### config.mk
export PLATFORM = asap7
export DESIGN_NAME = pwm_duty_ramp_ctrl
export DESIGN_NICKNAME = d
export VERILOG_FILES = /design/src/rtl/pwm_duty_ramp_ctrl.sv
export SDC_FILE = /design/constraint.sdc
export NUM_CORES = 1
export LEC_CHECK = 0
export ABC_AREA = 1
export BUFFER_PORTS_ARGS = -buffer_cell BUFx4_ASAP7_75t_R
export CORE_ASPECT_RATIO = 0.6
export CORE_MARGIN = 2
export CORE_UTILIZATION = 60
export CORNER = WC
export DETAILED_ROUTE_END_ITERATION = 12
export PLACE_DENSITY_LB_ADDON = 0.08
export SKIP_CTS_REPAIR_TIMING = 1
export SLEW_MARGIN = 20
export SYNTH_ARGS = -nofsm -noshare
export SYNTH_HDL_FRONTEND = slang
export SYNTH_SLANG_ARGS = --single-unit
### constraint.sdc
# times in ps, capacitances in fF
create_clock -name clk -period 970 [get_ports clk]
set_input_delay 194 -clock clk [delete_from_list [all_inputs] [get_ports clk]]
set_output_delay 194 -clock clk [all_outputs]
set_load 1 [all_outputs]
### src/rtl/pwm_duty_ramp_ctrl.sv
// rtl/pwm_duty_ramp_ctrl.sv - slews applied PWM duty toward the SPI-written target at a programmable rate
// Defining PWM_RAMP_DONE_EN adds the ramp_done completion pulse output.
module pwm_duty_ramp_ctrl #(
  parameter int DUTY_W = 8,
  parameter int DIV_W  = 16,
  parameter int STEP_W = 4
) (
  input  logic              clk,
  input  logic              rst_n,
  input  logic [DUTY_W-1:0] target_duty,
  input  logic              target_valid,
  input  logic              ramp_en,
  input  logic [DIV_W-1:0]  ramp_div,
  input  logic [STEP_W-1:0] step_size,
  output logic [DUTY_W-1:0] duty_out,
`ifdef PWM_RAMP_DONE_EN
  output logic              busy,
  output logic              ramp_done
`else
  output logic              busy
`endif
);

  localparam int SW = DUTY_W + 1;

  typedef enum logic {S_IDLE, S_RAMP} state_e;

  state_e            state_q;
  logic [DUTY_W-1:0] duty_q;
  logic [DUTY_W-1:0] tgt_q;
  logic [DIV_W-1:0]  div_cnt_q;
  logic              ramp_en_q;
`ifdef PWM_RAMP_DONE_EN
  logic              done_q;
`endif

  logic [DUTY_W-1:0] tgt_eff;
  logic [SW-1:0]     step_ext;
  logic [SW-1:0]     sum_w;
  logic [SW-1:0]     diff_w;
  logic [DUTY_W-1:0] duty_d;
  logic              tick;

  // A target written this cycle takes priority so a coincident tick steps toward it.
  assign tgt_eff  = target_valid ? target_duty : tgt_q;
  assign step_ext = (step_size == '0) ? SW'(1) : SW'(step_size);
  assign sum_w    = {1'b0, duty_q} + step_ext;
  assign diff_w   = {1'b0, duty_q} - step_ext;
  assign tick     = (div_cnt_q >= ramp_div);

  // One extra bit catches wrap past either rail; both directions clamp at the target.
  always_comb begin
    duty_d = tgt_eff;
    if (tgt_eff > duty_q) begin
      if (sum_w < {1'b0, tgt_eff}) duty_d = sum_w[DUTY_W-1:0];
    end else begin
      if (!diff_w[DUTY_W] && (diff_w > {1'b0, tgt_eff})) duty_d = diff_w[DUTY_W-1:0];
    end
  end

  always_ff @(posedge clk or negedge rst_n) begin
    if (!rst_n) begin
      state_q   <= S_IDLE;
      duty_q    <= '0;
      tgt_q     <= '0;
      div_cnt_q <= '0;
      ramp_en_q <= 1'b0;
`ifdef PWM_RAMP_DONE_EN
      done_q    <= 1'b0;
`endif
    end else begin
      ramp_en_q <= ramp_en;
`ifdef PWM_RAMP_DONE_EN
      done_q    <= 1'b0;
`endif
      if (target_valid) tgt_q <= target_duty;

      if (!ramp_en) begin
        state_q <= S_IDLE;
        if (target_valid || (state_q == S_RAMP)) duty_q <= tgt_eff;
      end else if (state_q == S_IDLE) begin
        if ((target_valid || !ramp_en_q) && (tgt_eff != duty_q)) begin
          state_q   <= S_RAMP;
          div_cnt_q <= '0;
        end
      end else if (tgt_eff == duty_q) begin
        state_q <= S_IDLE;
      end else if (tick) begin
        duty_q    <= duty_d;
        div_cnt_q <= '0;
        if (duty_d == tgt_eff) begin
          state_q <= S_IDLE;
`ifdef PWM_RAMP_DONE_EN
          done_q  <= 1'b1;
`endif
        end
      end else begin
        div_cnt_q <= div_cnt_q + DIV_W'(1);
      end
    end
  end

  assign duty_out = duty_q;
  assign busy     = (state_q == S_RAMP);
`ifdef PWM_RAMP_DONE_EN
  assign ramp_done = done_q;
`endif

endmodule
### asap7_excerpts/config.mk
# Excerpt of asap7/config.mk
# A value set with ?= is a default, which the design's own settings replace.
export DONT_USE_CELLS          = *x1p*_ASAP7* *xp*_ASAP7*
export DONT_USE_CELLS          += SDF* ICG*
export IO_PLACER_H             ?= M4
export IO_PLACER_V             ?= M5
export MIN_ROUTING_LAYER       ?= M2
export MIN_CLK_ROUTING_LAYER   ?= M4
export MAX_ROUTING_LAYER       ?= M7
### asap7_excerpts/tech.lef
# Excerpt of asap7/lef/asap7_tech_1x_201209.lef
LAYER M1
  TYPE ROUTING ;
  DIRECTION VERTICAL ;
  PITCH 0.036 ;
  WIDTH 0.018 ;
END M1
LAYER M2
  TYPE ROUTING ;
  DIRECTION HORIZONTAL ;
  WIDTH 0.018 ;
  PITCH 0.045 0.036 ;
END M2
LAYER M3
  TYPE ROUTING ;
  DIRECTION VERTICAL ;
  PITCH 0.036 ;
  WIDTH 0.018 ;
END M3
LAYER M4
  TYPE ROUTING ;
  DIRECTION HORIZONTAL ;
  PITCH 0.048 ;
  WIDTH 0.024 ;
END M4
LAYER M5
  TYPE ROUTING ;
  DIRECTION VERTICAL ;
  PITCH 0.048 ;
  WIDTH 0.024 ;
END M5
LAYER M6
  TYPE ROUTING ;
  DIRECTION HORIZONTAL ;
  PITCH 0.064 ;
  WIDTH 0.032 ;
END M6
LAYER M7
  TYPE ROUTING ;
  DIRECTION VERTICAL ;
  PITCH 0.064 ;
  WIDTH 0.032 ;
  TYPE ROUTING ;
  DIRECTION VERTICAL ;
END M7
# Excerpt of asap7/lef/asap7sc7p5t_28_R_1x_220121a.lef
SITE asap7sc7p5t
  CLASS CORE ;
  SIZE 0.054 BY 0.270 ;
END asap7sc7p5t
### asap7_excerpts/setRC.tcl
# Excerpt of asap7/setRC.tcl
# kohm/um and fF/um, for estimates until the routed wires are extracted.
set_layer_rc -layer M2 -resistance 4.62311E-02 -capacitance 1.84542E-01
set_layer_rc -layer M3 -resistance 3.63251E-02 -capacitance 1.53955E-01
set_layer_rc -layer M4 -resistance 2.03083E-02 -capacitance 1.89434E-01
set_layer_rc -layer M5 -resistance 1.93005E-02 -capacitance 1.71593E-01
set_layer_rc -layer M6 -resistance 1.18619E-02 -capacitance 1.76146E-01
set_layer_rc -layer M7 -resistance 1.25311E-02 -capacitance 1.47030E-01
set_wire_rc -signal -resistance 3.23151E-02 -capacitance 1.73323E-01
set_wire_rc -clock -resistance 5.13971E-02 -capacitance 1.44549E-01
### asap7_excerpts/cells.lib
/* An excerpt, not the whole library; the values are those that the flow read. Cells: for some kinds
   of gate, the type with the most instances after synthesis of the first run. It also covers part
   of the worst setup path after layout of the first run. Some of that path's arcs have their delay
   table, with only the index points near the path's slews and loads. Where several tables fit an
   arc's edges, the slowest sets its delay; tables that set no delay on this path are left out. The
   other tables are samples, cut to their first index points. Units and nominal conditions, the same
   in each file, are given once. Everything else is left out. */
/* asap7/lib/NLDM/asap7sc7p5t_AO_RVT_SS_nldm_211120.lib.gz */
library (asap7sc7p5t_AO_RVT_SS_nldm_211120) {
  delay_model : table_lookup;
  capacitive_load_unit (1,ff);
  leakage_power_unit : "1pW";
  time_unit : "1ps";
  voltage_unit : "1V";
  input_threshold_pct_fall : 50;
  input_threshold_pct_rise : 50;
  nom_temperature : 100;
  nom_voltage : 0.63;
  output_threshold_pct_fall : 50;
  output_threshold_pct_rise : 50;
  slew_lower_threshold_pct_fall : 10;
  slew_lower_threshold_pct_rise : 10;
  slew_upper_threshold_pct_fall : 90;
  slew_upper_threshold_pct_rise : 90;
  operating_conditions (PVT_0P63V_100C) {
    process : 1;
    temperature : 100;
    voltage : 0.63;
  }
  power_lut_template (power_template_7x7_x1) {
    variable_1 : input_transition_time;
    variable_2 : total_output_net_capacitance;
  }
  cell (AOI21x1_ASAP7_75t_R) {
    area : 0.11664;
    leakage_power () {
      value : 1808.77;
    }
    pin (Y) {
      direction : output;
      function : "(!A1 * !B) + (!A2 * !B)";
      max_capacitance : 23.04;
      internal_power () {
        related_pin : "B";
        when : "(!A1 * !A2)";
        rise_power (power_template_7x7_x1) {
          index_1 ("5, 10");
          index_2 ("0.36, 0.72, 1.44");
          values ( \
            "0.200652, 0.203109, 0.205499", \
            "0.197194, 0.198497, 0.201879" \
          );
        }
      }
    }
    pin (A1) {
      direction : input;
      capacitance : 1.02945;
    }
    pin (A2) {
      direction : input;
      capacitance : 0.885352;
    }
    pin (B) {
      direction : input;
      capacitance : 1.06635;
    }
  }
}
/* asap7/lib/NLDM/asap7sc7p5t_INVBUF_RVT_SS_nldm_220122.lib.gz */
library (asap7sc7p5t_INVBUF_RVT_SS_nldm_211120) {
  cell (INVx1_ASAP7_75t_R) {
    area : 0.04374;
    leakage_power () {
      value : 707.158;
    }
    pin (Y) {
      direction : output;
      function : "!A";
      max_capacitance : 46.08;
    }
    pin (A) {
      direction : input;
      capacitance : 0.578766;
    }
  }
}
/* asap7/lib/NLDM/asap7sc7p5t_OA_RVT_SS_nldm_211120.lib.gz */
library (asap7sc7p5t_OA_RVT_SS_nldm_211120) {
  lu_table_template (delay_template_7x7_x1) {
    variable_1 : input_net_transition;
    variable_2 : total_output_net_capacitance;
  }
  cell (OAI21x1_ASAP7_75t_R) {
    area : 0.11664;
    pin (Y) {
      direction : output;
      function : "(!A1 * !A2) + (!B)";
      max_capacitance : 46.08;
      timing () {
        related_pin : "B";
        timing_sense : negative_unate;
        timing_type : combinational;
        when : "(!A1 * A2)";
        cell_rise (delay_template_7x7_x1) {
          index_1 ("10, 20, 40");
          index_2 ("0.72, 1.44, 2.88, 5.76");
          values ( \
            "10.0021, 12.4443, 17.2734, 26.6699", \
            "13.127, 16.0985, 20.9088, 30.3401", \
            "17.3281, 21.4782, 27.9025, 37.7898" \
          );
        }
      }
    }
    pin (A1) {
      direction : input;
      capacitance : 1.02824;
    }
    pin (A2) {
      direction : input;
      capacitance : 0.874367;
    }
    pin (B) {
      direction : input;
      capacitance : 1.16756;
    }
  }
}
/* asap7/lib/NLDM/asap7sc7p5t_SIMPLE_RVT_SS_nldm_211120.lib.gz */
library (asap7sc7p5t_SIMPLE_RVT_SS_nldm_211120) {
  lu_table_template (delay_template_7x7_x1) {
    variable_1 : input_net_transition;
    variable_2 : total_output_net_capacitance;
  }
  power_lut_template (power_template_7x7_x1) {
    variable_1 : input_transition_time;
    variable_2 : total_output_net_capacitance;
  }
  cell (NAND2x1_ASAP7_75t_R) {
    area : 0.08748;
    leakage_power () {
      value : 1019.9;
    }
    pin (Y) {
      direction : output;
      function : "(!A) + (!B)";
      max_capacitance : 46.08;
      internal_power () {
        related_pin : "B";
        rise_power (power_template_7x7_x1) {
          index_1 ("5, 10");
          index_2 ("0.72, 1.44");
          values ( \
            "0.154834, 0.159677", \
            "0.148475, 0.154539" \
          );
        }
      }
    }
    pin (A) {
      direction : input;
      capacitance : 0.924899;
    }
    pin (B) {
      direction : input;
      capacitance : 0.924444;
    }
  }
  cell (NAND2x2_ASAP7_75t_R) {
    area : 0.1458;
    pin (Y) {
      direction : output;
      function : "(!A) + (!B)";
      max_capacitance : 92.16;
      timing () {
        related_pin : "B";
        timing_sense : negative_unate;
        timing_type : combinational;
        cell_fall (delay_template_7x7_x1) {
          index_1 ("80, 160, 320");
          index_2 ("11.52, 23.04");
          values ( \
            "56.8389, 82.6323", \
            "76.0284, 109.18", \
            "100.11, 145.149" \
          );
        }
      }
    }
    pin (A) {
      direction : input;
      capacitance : 1.79122;
    }
    pin (B) {
      direction : input;
      capacitance : 1.91095;
    }
  }
  cell (NOR2x1_ASAP7_75t_R) {
    area : 0.08748;
    leakage_power () {
      value : 1352.53;
    }
    pin (Y) {
      direction : output;
      function : "(!A * !B)";
      max_capacitance : 46.08;
    }
    pin (A) {
      direction : input;
      capacitance : 0.940205;
    }
    pin (B) {
      direction : input;
      capacitance : 0.955654;
    }
  }
  cell (NOR3x1_ASAP7_75t_R) {
    area : 0.16038;
    pin (Y) {
      direction : output;
      function : "(!A * !B * !C)";
      max_capacitance : 46.08;
      timing () {
        related_pin : "A";
        timing_sense : negative_unate;
        timing_type : combinational;
        cell_fall (delay_template_7x7_x1) {
          index_1 ("20, 40, 80");
          index_2 ("0.72, 1.44");
          values ( \
            "17.1433, 20.8704", \
            "22.7347, 27.818", \
            "30.8002, 37.7588" \
          );
        }
      }
    }
    pin (A) {
      direction : input;
      capacitance : 1.23665;
    }
    pin (B) {
      direction : input;
      capacitance : 1.19875;
    }
    pin (C) {
      direction : input;
      capacitance : 1.15363;
    }
  }
  cell (XOR2x1_ASAP7_75t_R) {
    area : 0.17496;
    pin (Y) {
      direction : output;
      function : "(A * !B) + (!A * B)";
      max_capacitance : 46.08;
      timing () {
        related_pin : "A";
        timing_sense : positive_unate;
        timing_type : combinational;
        when : "!B";
        cell_fall (delay_template_7x7_x1) {
          index_1 ("20, 40");
          index_2 ("0.72, 1.44, 2.88");
          values ( \
            "38.439, 41.5328, 46.6319", \
            "43.2839, 46.3489, 51.4362" \
          );
        }
      }
    }
    pin (A) {
      direction : input;
      capacitance : 1.40758;
    }
    pin (B) {
      direction : input;
      capacitance : 1.41527;
    }
  }
}
The excerpt's cells in the synthesized netlist of the first run:

Instances and area
* NAND2x1: count 93, area of all instances 8.136 um^2
* INVx1: count 90, area of all instances 3.937 um^2
* NOR2x1: count 83, area of all instances 7.261 um^2
* AOI21x1: count 66, area of all instances 7.698 um^2
* OAI21x1: count 61, area of all instances 7.115 um^2
* NAND2x2: count 11, area of all instances 1.604 um^2
* NOR3x1: count 5, area of all instances 0.802 um^2
* XOR2x1: count 1, area of all instances 0.175 um^2
* types not in the excerpt (31): count 233, area of all instances 34.482 um^2
* all cells: count 643, area of all instances 71.209 um^2

Worst setup path after layout of the first run, arc by arc:

With extracted wires. A load is pins plus wire; the timer also models wire resistance, so a delay can differ from the table's value at that load.

* kind: in2reg
* arrival at the input port: 194.0 ps

Arcs
* BUFx4: arc A to Y, edges fall to fall, wire delay to the input 0.1 ps, input transition 0.2 ps, load capacitance 1.29 fF, cell delay 35.1 ps
* INVx1: arc A to Y, edges fall to rise, wire delay to the input 0.1 ps, input transition 16.5 ps, load capacitance 3.21 fF, cell delay 30.0 ps
* NAND2x1: arc A to Y, edges rise to fall, wire delay to the input 0.2 ps, input transition 51.4 ps, load capacitance 1.03 fF, cell delay 21.6 ps
* AOI21x1: arc A2 to Y, edges fall to rise, wire delay to the input 0.1 ps, input transition 20.8 ps, load capacitance 2.43 fF, cell delay 29.9 ps
* FAx1: arc CI to CON, edges rise to fall, wire delay to the input 0.2 ps, input transition 52.6 ps, load capacitance 2.72 fF, cell delay 53.8 ps
* INVx1: arc A to Y, edges fall to rise, wire delay to the input 0.0 ps, input transition 74.4 ps, load capacitance 2.11 fF, cell delay 40.8 ps
* OAI21x1: arc A1 to Y, edges rise to fall, wire delay to the input 0.1 ps, input transition 50.1 ps, load capacitance 1.08 fF, cell delay 21.4 ps
* AOI21x1: arc A2 to Y, edges fall to rise, wire delay to the input 0.1 ps, input transition 25.9 ps, load capacitance 3.27 fF, cell delay 36.4 ps
* BUFx2: arc A to Y, edges rise to rise, wire delay to the input 0.6 ps, input transition 67.8 ps, load capacitance 4.01 fF, cell delay 52.9 ps
* NAND2x1: arc B to Y, edges rise to fall, wire delay to the input 0.1 ps, input transition 36.3 ps, load capacitance 2.06 fF, cell delay 24.9 ps
* AOI21x1: arc A2 to Y, edges fall to rise, wire delay to the input 0.2 ps, input transition 51.4 ps, load capacitance 2.30 fF, cell delay 36.1 ps
* NOR2x1: arc A to Y, edges rise to fall, wire delay to the input 0.2 ps, input transition 53.8 ps, load capacitance 1.19 fF, cell delay 30.1 ps
* OAI21x1: arc B to Y, edges fall to rise, wire delay to the input 0.0 ps, input transition 28.6 ps, load capacitance 2.44 fF, cell delay 22.2 ps
* NOR3x1: arc A to Y, edges rise to fall, wire delay to the input 0.2 ps, input transition 49.3 ps, load capacitance 0.93 fF, cell delay 26.2 ps
* AOI21x1: arc A2 to Y, edges fall to rise, wire delay to the input 0.1 ps, input transition 34.4 ps, load capacitance 5.14 fF, cell delay 50.4 ps
* NAND2x2: arc B to Y, edges rise to fall, wire delay to the input 0.3 ps, input transition 91.0 ps, load capacitance 13.15 fF, cell delay 62.2 ps
* OAI21x1: arc A2 to Y, edges fall to rise, wire delay to the input 1.3 ps, input transition 82.7 ps, load capacitance 1.01 fF, cell delay 31.4 ps
* OAI21x1: arc A2 to Y, edges rise to fall, wire delay to the input 0.1 ps, input transition 38.6 ps, load capacitance 2.27 fF, cell delay 26.4 ps
* XOR2x1: arc A to Y, edges fall to fall, wire delay to the input 0.2 ps, input transition 32.0 ps, load capacitance 1.02 fF, cell delay 42.6 ps
* NAND2x1: arc B to Y, edges fall to rise, wire delay to the input 0.1 ps, input transition 38.7 ps, load capacitance 1.71 fF, cell delay 30.6 ps
* NOR2x1: arc A to Y, edges rise to fall, wire delay to the input 0.3 ps, input transition 35.8 ps, load capacitance 0.95 fF, cell delay 23.7 ps
* AOI21x1: arc A2 to Y, edges fall to rise, wire delay to the input 0.1 ps, input transition 22.3 ps, load capacitance 0.64 fF, cell delay 18.7 ps

* arrival: 946.6 ps
* data required time: 1020.0 ps
* setup slack: 73.4 ps

==> impl_results.md, run 1 <==
* Status: completed
* GP Congestion at around 0.64
* Leakage power at about 760 nW
* MaxCap Viol Count at 0
* DR WL/cell at 2.05 µm
* I/O Pins at 41
* Fraction of registers with async set or reset after synthesis at 1.00
* R2R Setup Slk at 91 ps
* Area Overhead vs Synth at 8.89%
* Placed Instances at roughly 770
* Largest net degree at the start of global routing at 35
* Synth area leader: DFFASRHQNx1
* Final Cycle Share at 0.924
* Hold worst-path end: tgt_q[7]
* Fraction of the mapped netlist area in simple logic gates at 0.357
* Fin. Hold Viols at 0
* Fin nets at around 750
* Fmax at 1.12 GHz
* Setup Crit Path Kind: in2reg
* Max_slew headroom at 0.279
* Die span in x at 18.1 µm
* Final setup fails at 0
* Adder-cell area share of the yosys netlist at 0.0168
* CTS Buf Count at 5
* Final ANT Viol Nets at 0
* Synth Register Bits at 34
* Crit end category: register
* Worst hold path class: reg2reg
* Final Critical Period at 897 ps
* First-pass GRT wire length at 2480 µm
* # fillers at 647
* Largest family of logic cells by synthesized area: simple AND/OR/NAND/NOR gates
* Final TNS setup at 0 ps
* ANT cells at 0
* Power per cell area at between 5000 and 6000 nW/µm²
* Clk slew on worst S/H paths at roughly 31 ps
* Total grt overflow at 0
* FF-to-FF path depth at 20
* Slew @ Worst Pin at 231 ps
* Area contributors post-synth: DFFASRHQNx1 18%, NAND2x1 11%, AOI21x1 11%
* CP Launch Type: primary input
* Hold path cells at 1
* CTS Buffer Depth at 2
* Sequential Area at 12.9 µm²
* Top-area cell type share of the netlist area at 0.181
* Synth Cell Area at 71.2 µm²
* Clk sinks at 34
* Mean area per synthesized cell at roughly 0.11 µm²
* Floorplan row count at 30
* Share of cells above drive strength 1 at 0.233
* Pwr Total at 0.000420 W
* Clock latency on the worst-skew pair at 80 ps
* Routed WL at 1590 µm
* Total track usage at 0.0863
* Vias/cell at 7.15
* Worst VDD drop at approximately 0.0018 V
* Xor/xnor share of the synthesized area at 0.0543
* DRT iter0 DRCs at 134
* Post-route DRC violation count at 0
* Initial core utilization at 0.629
* Ys flop type: DFFASRHQNx1
* Compound-gate portion of the synthesized area at 0.280
* Max H-tree Level at 2
* Vias in the first global route at between 4000 and 5000
* Worst Min Path Start: tgt_q[7]
* First-pass iteration count of the detailed router at 3
* Max-slew violation count at 0
* Area occupied by multi-input gates at 50.4 µm²
* Synth warnings at 1
* Detailed Place HPWL at 1350 µm
* Worst Skew at 5.09 ps
* CTS tree: done
* Seq/Total Area, Yosys at 0.181
* Required @ worst endpoint at around 1000 ps
* Via count at approximately 5600
* CTS Root Cell: BUFx4
* Unrepaired setup endpoints after global routing: no
* DIE AREA at between 200 and 250 µm²
* Core area at 113 µm²
* Reg-to-Reg End: busy
* Netlist cell types at 39
* Finished Layout Cells at 776
* FF-to-FF Start: duty_out[0]
* Syn Inst Count at 643
* IO Port Bufs at 40
* WP data arrival at 947 ps
* Max FO, Critical Path at 11
* Die H at 12.4 µm
==> sequential cells by signal, summed over array words and instances, names as in the netlist <==
name	cells
div_cnt_q	16
duty_out	8
tgt_q	8
busy	1
ramp_en_q	1
==> layout by cell type, fill, tap and decap left out, types with 2 or more instances in the layout <==
master	Yosys	layout
NAND2x2	11	11
INVx2	7	7
OAI21x1	61	61
TIEHIx1	1	34
BUFx2	5	20
INVx3	2	3
NAND2x1	93	93
NOR2x1	83	83
AO22x1	3	3
OR3x1	9	9
NOR3x1	5	5
DFFASRHQNx1	34	34
INVx4	2	2
AND2x2	22	22
AOI21x1	66	66
FAx1	2	2
AO21x1	29	29
MAJx2	6	6
AO21x2	2	2
INVx1	90	90
NOR2x2	7	7
OA21x2	15	15
AND4x1	2	2
BUFx4	0	45
NAND3x1	6	6
AND3x1	28	28
XOR2x2	20	20
XNOR2x2	3	3
==> how the worst max path moves through the flow <==
stage,start,to
after floorplan,step_size[2],busy
after global placement,step_size[1],busy
after detailed placement,step_size[1],busy
after CTS,step_size[1],busy
after global routing,step_size[1],busy
final,step_size[1],busy
==> cell usage after synthesis, types with 2 or more instances <==
master,number
INVx4,2
BUFx2,5
BUFx6f,3
OAI21x1,61
XNOR2x2,3
NAND3x1,6
NOR3x1,5
OA21x2,15
NAND2x2,11
AO21x1,29
NAND2x1,93
AND2x2,22
NOR2x2,7
AOI21x1,66
AO21x2,2
XOR2x2,20
INVx1,90
INVx3,2
BUFx4f,3
DFFASRHQNx1,34
AO22x1,3
MAJx2,6
BUFx12f,3
OR3x1,9
AND4x1,2
NOR2x1,83
BUFx3,12
FAx1,2
INVx2,7
AND3x1,28
==> routing by layer <==
| metal | GRT usage | vias to the layer above | routed length [µm] |
|---|---|---|---|
| M1 | - | 2151 | - |
| M2 | 0.231 | 2928 | 644 |
| M3 | 0.142 | 433 | 650 |
| M4 | 0.0318 | 39 | 251 |
| M5 | 0.0166 | 0 | 43 |
| M6 | 0 | 0 | 0 |
| M7 | 0 | - | 0 |
==> where the power goes <==
part	internal (W)	total, W	switching (W)	leakage (nW)
logic	0.000133	0.000356	0.000223	677
clock network	0.00000917	0.0000202	0.0000110	11.2
registers	0.0000319	0.0000437	0.0000117	72.1
total	0.000174	0.000420	0.000246	760
==> logic make-up (layout without fill, tap and decap cells) <==
kind of cell             count (synthesis)  after routing
XOR/XNOR                                24             24
AO/OA/AOI/OAI                          179            179
AND/OR/NAND/NOR                        269            269
adder cells (fa/ha/maj)                  8              8
flip-flops                              34             34
buffers and inverters                  128            168
other                                    1             34
==> worst max-delay path, stage by stage <==
cell and delay [ps]:
BUFx4 35, INVx1 30, NAND2x1 22, AOI21x1 30, FAx1 54, INVx1 41, OAI21x1 21, AOI21x1 36
BUFx2 53, NAND2x1 25, AOI21x1 36, NOR2x1 30, OAI21x1 22, NOR3x1 26, AOI21x1 50, NAND2x2 62
OAI21x1 31, OAI21x1 26, XOR2x1 43, NAND2x1 31, NOR2x1 24, AOI21x1 19
==> area by class of cell <==
type                            count  share of cell area
Clock buffer                        7             0.00846
Clock inverter                      1            0.000940
Inverter                          102              0.0626
Multi-Input combinational cell    480               0.650
Sequential cell                    34               0.166
Tap cell                           60              0.0226
Tie cell                           34              0.0192
Timing Repair Buffer               58              0.0696
==> metrics by stage <==
step	util	cell area [µm²]	setup slack (ps)	hold WS, ps
final	0.684	77.5	73.4	93.5
after global routing	0.684	77.5	37.7	98.2
after CTS	0.684	77.5	79.6	93.4
after detailed placement	0.678	76.8	-7.32	93.4
after global placement	0.678	76.8	2.67	91.5
after floorplan	-	72.7	42.9	105
(Power assumes the default switching activity.)
==> run 2, diff against run 1 <==
--- a/config.mk
+++ b/config.mk
@@ -13,5 +13,5 @@
 export CORNER = WC
 export DETAILED_ROUTE_END_ITERATION = 12
-export PLACE_DENSITY_LB_ADDON = 0.08
+export PLACE_DENSITY = 0.82
 export SKIP_CTS_REPAIR_TIMING = 1
 export SLEW_MARGIN = 20
==> constraint.sdc (replaced) <==
# times in ps, capacitances in fF
create_clock -name clk -period 970 [get_ports clk]
set_input_delay 48.5 -clock clk [delete_from_list [all_inputs] [get_ports clk]]
set_output_delay 48.5 -clock clk [all_outputs]
set_load 1 [all_outputs]
==> run 2 against run 1 <==
Critical path depth fell by 1. Via count rose by 1.2%. Cell count fell by 1.0%. Count of clock-buffer cells in the layout rose by 1. First-iteration DRC count fell by 6.7%. Final area fell by 0.45%. Hold slack got worse by 91 ps. Clock power rose by 26%. Worst setup slack got worse by 10 ps. Largest power group unchanged.
==> impl_results.md, run 2 (synthesis results as in run 1) <==
* Core area at 113 µm²
* Setup Crit Path Kind: reg2reg
* Commonest non-fill, non-tap cell in the layout: NAND2x1
* Post-route DRC violation count at 0
* Area Overhead vs Synth at 8.39%
* Reg-to-Reg End: busy
* Final setup fails at 0
* Max H-tree Level at 2
* Setup WS post-layout at 63.4 ps
* Via count at 5620
* Worst Setup EP: busy
* Initial core utilization at 0.629
* Number of flip-flops in the largest register at 16
* GP Congestion at 0.600
* Routed wl M3 at 683 µm
* Worst Skew at 5.27 ps
* Slew @ Worst Pin at 199 ps
* Total grt overflow at 0
* Clk slew on worst S/H paths at ~33 ps
* DR WL/cell at 2.08 µm
* Placed Instances at 758
* Share of cells above drive strength 1 at 0.225
* Leakage power at 758 nW
* Vias in the first global route at 4927
* Max-slew violation count at 0
* Power per cell area at 5510 nW/µm²
* R2R Setup Slk at 63 ps
* Final TNS setup at 0 ps
* FF-to-FF Start: duty_out[0]
* Max FO, Critical Path at 11
* ANT cells at 0
* CTS tree: done
* MaxCap Viol Count at 0
* Finished Layout Cells at 768
* Vias/cell at 7.32
* Pwr Total at 0.000426 W
* Unrepaired setup endpoints after global routing: no
* Worst VDD drop at 0.00211 V
* First-pass GRT wire length at 2530 µm
* M4 WL at 252 µm
* Dpl ws at 74.1 ps
* Fin. Hold Viols at 0
* Status: completed
* Crit end category: register
* Floorplan row count at 30
* Most frequent cells in the layout: 93 x NAND2x1, 90 x INVx1, 83 x NOR2x1, 66 x AOI21x1, 61 x OAI21x1
* Largest net degree at the start of global routing at 35
* DIE AREA at 225 µm²
* Clock latency on the worst-skew pair at 83 ps
* Die span in x at 18.1 µm
* # fillers at 629
* CTS Buf Count at 5
* Clk sinks at 34
* Routed WL at about 1600 µm
* CP Launch Type: register
* First-pass iteration count of the detailed router at 4
* Detailed Place HPWL at about 1300 µm
* IO Port Bufs at 40
* Top reg by flops: div_cnt_q
* Required @ worst endpoint at approximately 1000 ps
* M2 Routed Length at 633 µm
* Final ANT Viol Nets at 0
* Worst hold path class: in2async
* Max_slew headroom at 0.379
* CTS Buffer Depth at 2
* Fmax at 1.10 GHz
* Die H at about 12 µm
* Final Cycle Share at 0.935
* DRT iter0 DRCs at 125
* Hold WS at 2.68 ps
* CTS Root Cell: BUFx4
* I/O Pins at slightly above 40
* Final Critical Period at 907 ps
* Fin nets at 741
* Total track usage at 0.0877
* Worst setup path startpoint: duty_out[0]
* FF-to-FF path depth at 21
* WP data arrival at ~960 ps
run 2: worst max-delay path, cell delays in order (launching register included):
cell,delay [ps]
DFFASRHQNx1,128
INVx2,45
AOI21x1,34
FAx1,63
INVx1,43
OAI21x1,29
AOI21x1,45
NAND2x2,59
NOR2x1,31
OAI21x1,42
NAND2x2,28
NOR2x2,22
NAND2x1,17
OAI21x1,49
NAND2x2,58
NOR2x1,34
NOR2x1,27
AOI21x1,28
NOR2x1,26
NAND2x1,24
NOR2x1,19
AOI21x1,18
run 2: cell type report:
cell class              instances  area (µm²)  share of cell area
clock buffers                   8       0.962              0.0125
repair buffers                 50        4.81              0.0623
inverters                     102        4.86              0.0629
tie cells                      34        1.49              0.0193
well taps                      60        1.75              0.0227
flip-flops and latches         34        12.9               0.167
multi-input cells             480        50.4               0.653
run 2: worst min path at each step:
stage | from | end | slack (ps) | cells after the start
global route | rst_n | div_cnt_q[7] | 4 | 2
floorplan | rst_n | busy | 20 | 0
finish | rst_n | div_cnt_q[6] | 3 | 2
detailed placement | rst_n | div_cnt_q[7] | 79 | 1
CTS | rst_n | div_cnt_q[7] | -16 | 1
global placement | rst_n | div_cnt_q[7] | 80 | 1
run 2: layer usage:
layer / vias up / global-route usage
M1: 2136 / -
M2: 3004 / 0.229
M3: 444 / 0.153
M4: 34 / 0.0301
M5: 2 / 0.0150
M6: 0 / 0
M7: - / 0
run 2: through the flow:
stage	utilization	cell area, µm²
floorplan	-	72.7
global placement	0.672	76.1
detailed placement	0.672	76.1
CTS	0.680	77.0
global route	0.681	77.2
finish	0.681	77.2
run 2: where the power goes:
group	internal (W)	switching [W]	total [W]
sequential	0.0000319	0.00000937	0.0000414
clock	0.0000141	0.0000113	0.0000254
combinational	0.000131	0.000227	0.000359
total	0.000177	0.000248	0.000426
==> run 3, diff against run 2 <==
ABC_AREA = default   (was 1)
PLACE_DENSITY = 0.84   (was 0.82)
==> run 3 against run 2 <==
Utilization rose by 4.3 points. Final area decreased by 25%. Cell count shrank 33%. Synthesized cell count is 38% lower. Die area is 21% lower. Sequential cell count did not move. Non-clock buffer count stayed put. Worst setup slack worse by 26 ps. Global-route usage decreased by 0.70 points. Synthesized area decreased by 28%.
==> impl_results.md, run 3 <==
* CP Cell Sequence: INVx1 > OA21x2 > FAx1 > OA21x2 > AO32x1 > OA31x2 > AO33x2 > OR4x1 > OR3x1 > AND3x1 > AO21x1 > OA21x2 > OR5x1 > OA31x2
* Routed WL at 1180 µm
* Top-area cell type share of the netlist area at 0.251
* Critical Path Most Common Cell: OA21x2
* Total track usage at 0.0807
* DR WL/cell at 2.28 µm
* Crit end category: register
* Required @ worst endpoint at 1044 ps
* Vias/cell at ~8.1
* Worst Path Buf+Inv at 1
* GP Congestion at around 0.63
* Top reg by flops: div_cnt_q
* Slowest CP cell: FAx1
* CP Launch Type: register
* Worst Skew at 4.43 ps
* Synth warnings at 1
* Floorplan row count at 25
* Worst setup path startpoint: duty_out[0]
* Share of cells above drive strength 1 at 0.419
* MaxCap Viol Count at 0
* Max FO, Critical Path at 9
* Ys flop type: DFFASRHQNx1
* Placed Instances at roughly 510
* Slew @ Worst Pin at 231 ps
* Syn Inst Count at 399
* Fraction of registers with async set or reset after synthesis at 1.00
* CTS Buf Count at 5
* Final ANT Viol Nets at 0
* IO Port Bufs at 40
* Power per cell area at 4740 nW/µm²
* CTS Root Cell: BUFx4
* CTS tree: done
* Synth Cell Area at just over 50 µm²
* Area Overhead vs Synth at 13.1%
* Most frequent cells in the layout: 45 x BUFx4, 34 x INVx1, 34 x DFFASRHQNx1, 34 x TIEHIx1, 32 x NAND2x1
* Clock latency on the worst-skew pair at 80 ps
* Vias in the first global route at 3622
* Clk sinks at 34
* Fmax at 1.07 GHz
* Worst VDD drop at 0.00127 V
* WP data arrival at 1007 ps
* Worst hold path class: in2async
* ANT cells at 0
* Core area at 80.2 µm²
* Synth Register Bits at 34
* Detailed Place HPWL at 935 µm
* Netlist cell types at 48
* Pwr Total at ~0.00028 W
* Finished Layout Cells at 518
* First-pass iteration count of the detailed router at 4
* Final Cycle Share at 0.962
* FF-to-FF Start: duty_out[0]
* Synth area leader: DFFASRHQNx1
* CP peak stage delay at between 100 and 150 ps
* Max-slew violation count at 0
* Cell family with most CP delay: compound AO/OA/AOI/OAI gates
* Die H at between 10 and 15 µm
* Largest net degree at the start of global routing at 35
* Post-route DRC violation count at 0
* CTS Buffer Depth at 2
* DIE AREA at ~180 µm²
* Area contributors post-synth: DFFASRHQNx1 25%, XNOR2x2 7.5%, NAND2x1 5.4%
* Setup Crit Path Kind: reg2reg
* Fin. Hold Viols at 0
* Leakage power at 580 nW
* Cell area after layout at 58.1 µm²
* Max_slew headroom at 0.277
* Initial core utilization at 0.641
* Final setup fails at 0
* Die span in x at 15.9 µm
* Placed cell areas at 56.9 µm²
* I/O Pins at between 40 and 50
* Via count at 4203
* First-pass GRT wire length at 1860 µm
* Clk slew on worst S/H paths at approximately 32 ps
* Final TNS setup at 0 ps
* Total grt overflow at 0
* Final core utilization at 0.725
* Mean area per synthesized cell at ~0.13 µm²
* Fin nets at 501
* Final Critical Period at 933 ps
* Synth cell count leaders: 34 x DFFASRHQNx1, 34 x INVx1, 32 x NAND2x1
* Number of flip-flops in the largest register at 16
* Status: completed
* Seq/Total Area, Yosys at 0.251
* Unrepaired setup endpoints after global routing: no
* Max H-tree Level at 2
* DRT iter0 DRCs at 130
* Commonest non-fill, non-tap cell in the layout: BUFx4
## run 3: power by group
group / switching, W / internal (W)
logic: 0.0000979 / 0.000108
registers: 0.0000112 / 0.0000328
clock network: 0.0000111 / 0.0000141
total: 0.000120 / 0.000154
## run 3: metrics by stage
stage / setup WS, ps / hold WS, ps
finish: 37.1 / 4.43
global route: 11.5 / 6.09
CTS: 26.5 / -13.2
detailed placement: 30.4 / 80.4
global placement: 45.0 / 80.1
floorplan: 67.0 / 20.3
## run 3: final timing paths
kind	endpoint	slack [ps]	cells past startpoint
setup / recovery	busy	37	14
hold / removal	div_cnt_q[12]	4	2
setup reg to reg	busy	37	14
hold reg to reg	div_cnt_q[15]	101	1
max in group asynchronous	duty_out[0]	920	2
min in group clk	ramp_en_q	19	2
## run 3: final cells by class
class	count	area [µm²]
repair buffers	50	4.81
fillers	412	22.1
inverters	39	1.85
flip-flops and latches	34	12.9
tie cells	34	1.49
well taps	50	1.46
clock buffers	8	0.962
multi-input cells	303	34.7
## run 3: cell families (layout without fill, tap and decap cells)
logic type,count (synthesis),after routing,synth area share
compound gates,127,127,0.300
xor+xnor,31,31,0.0970
fa+ha+maj,10,10,0.0284
buf+inv,61,97,0.0740
flops,34,34,0.251
other cells,1,34,0.000851
simple gates,135,135,0.249
## run 3: worst register-to-register path, stage delays in order, from the launching register on
cell,delay (ps)
DFFASRHQNx1,116
INVx1,37
OA21x2,38
FAx1,128
OA21x2,45
AO32x1,50
OA31x2,41
AO33x2,62
OR4x1,65
OR3x1,60
AND3x1,59
AO21x1,73
OA21x2,42
OR5x1,74
OA31x2,38
## run 3: routing by layer
| layer | routed length, µm | part of all wire | GRT usage |
|---|---|---|---|
| M2 | 440 | 0.37 | 0.203 |
| M3 | 514 | 0.44 | 0.139 |
| M4 | 196 | 0.17 | 0.0383 |
| M5 | 28 | 0.024 | 0.0135 |
| M6 | 0 | 0 | 0 |
| M7 | 0 | 0 | 0 |
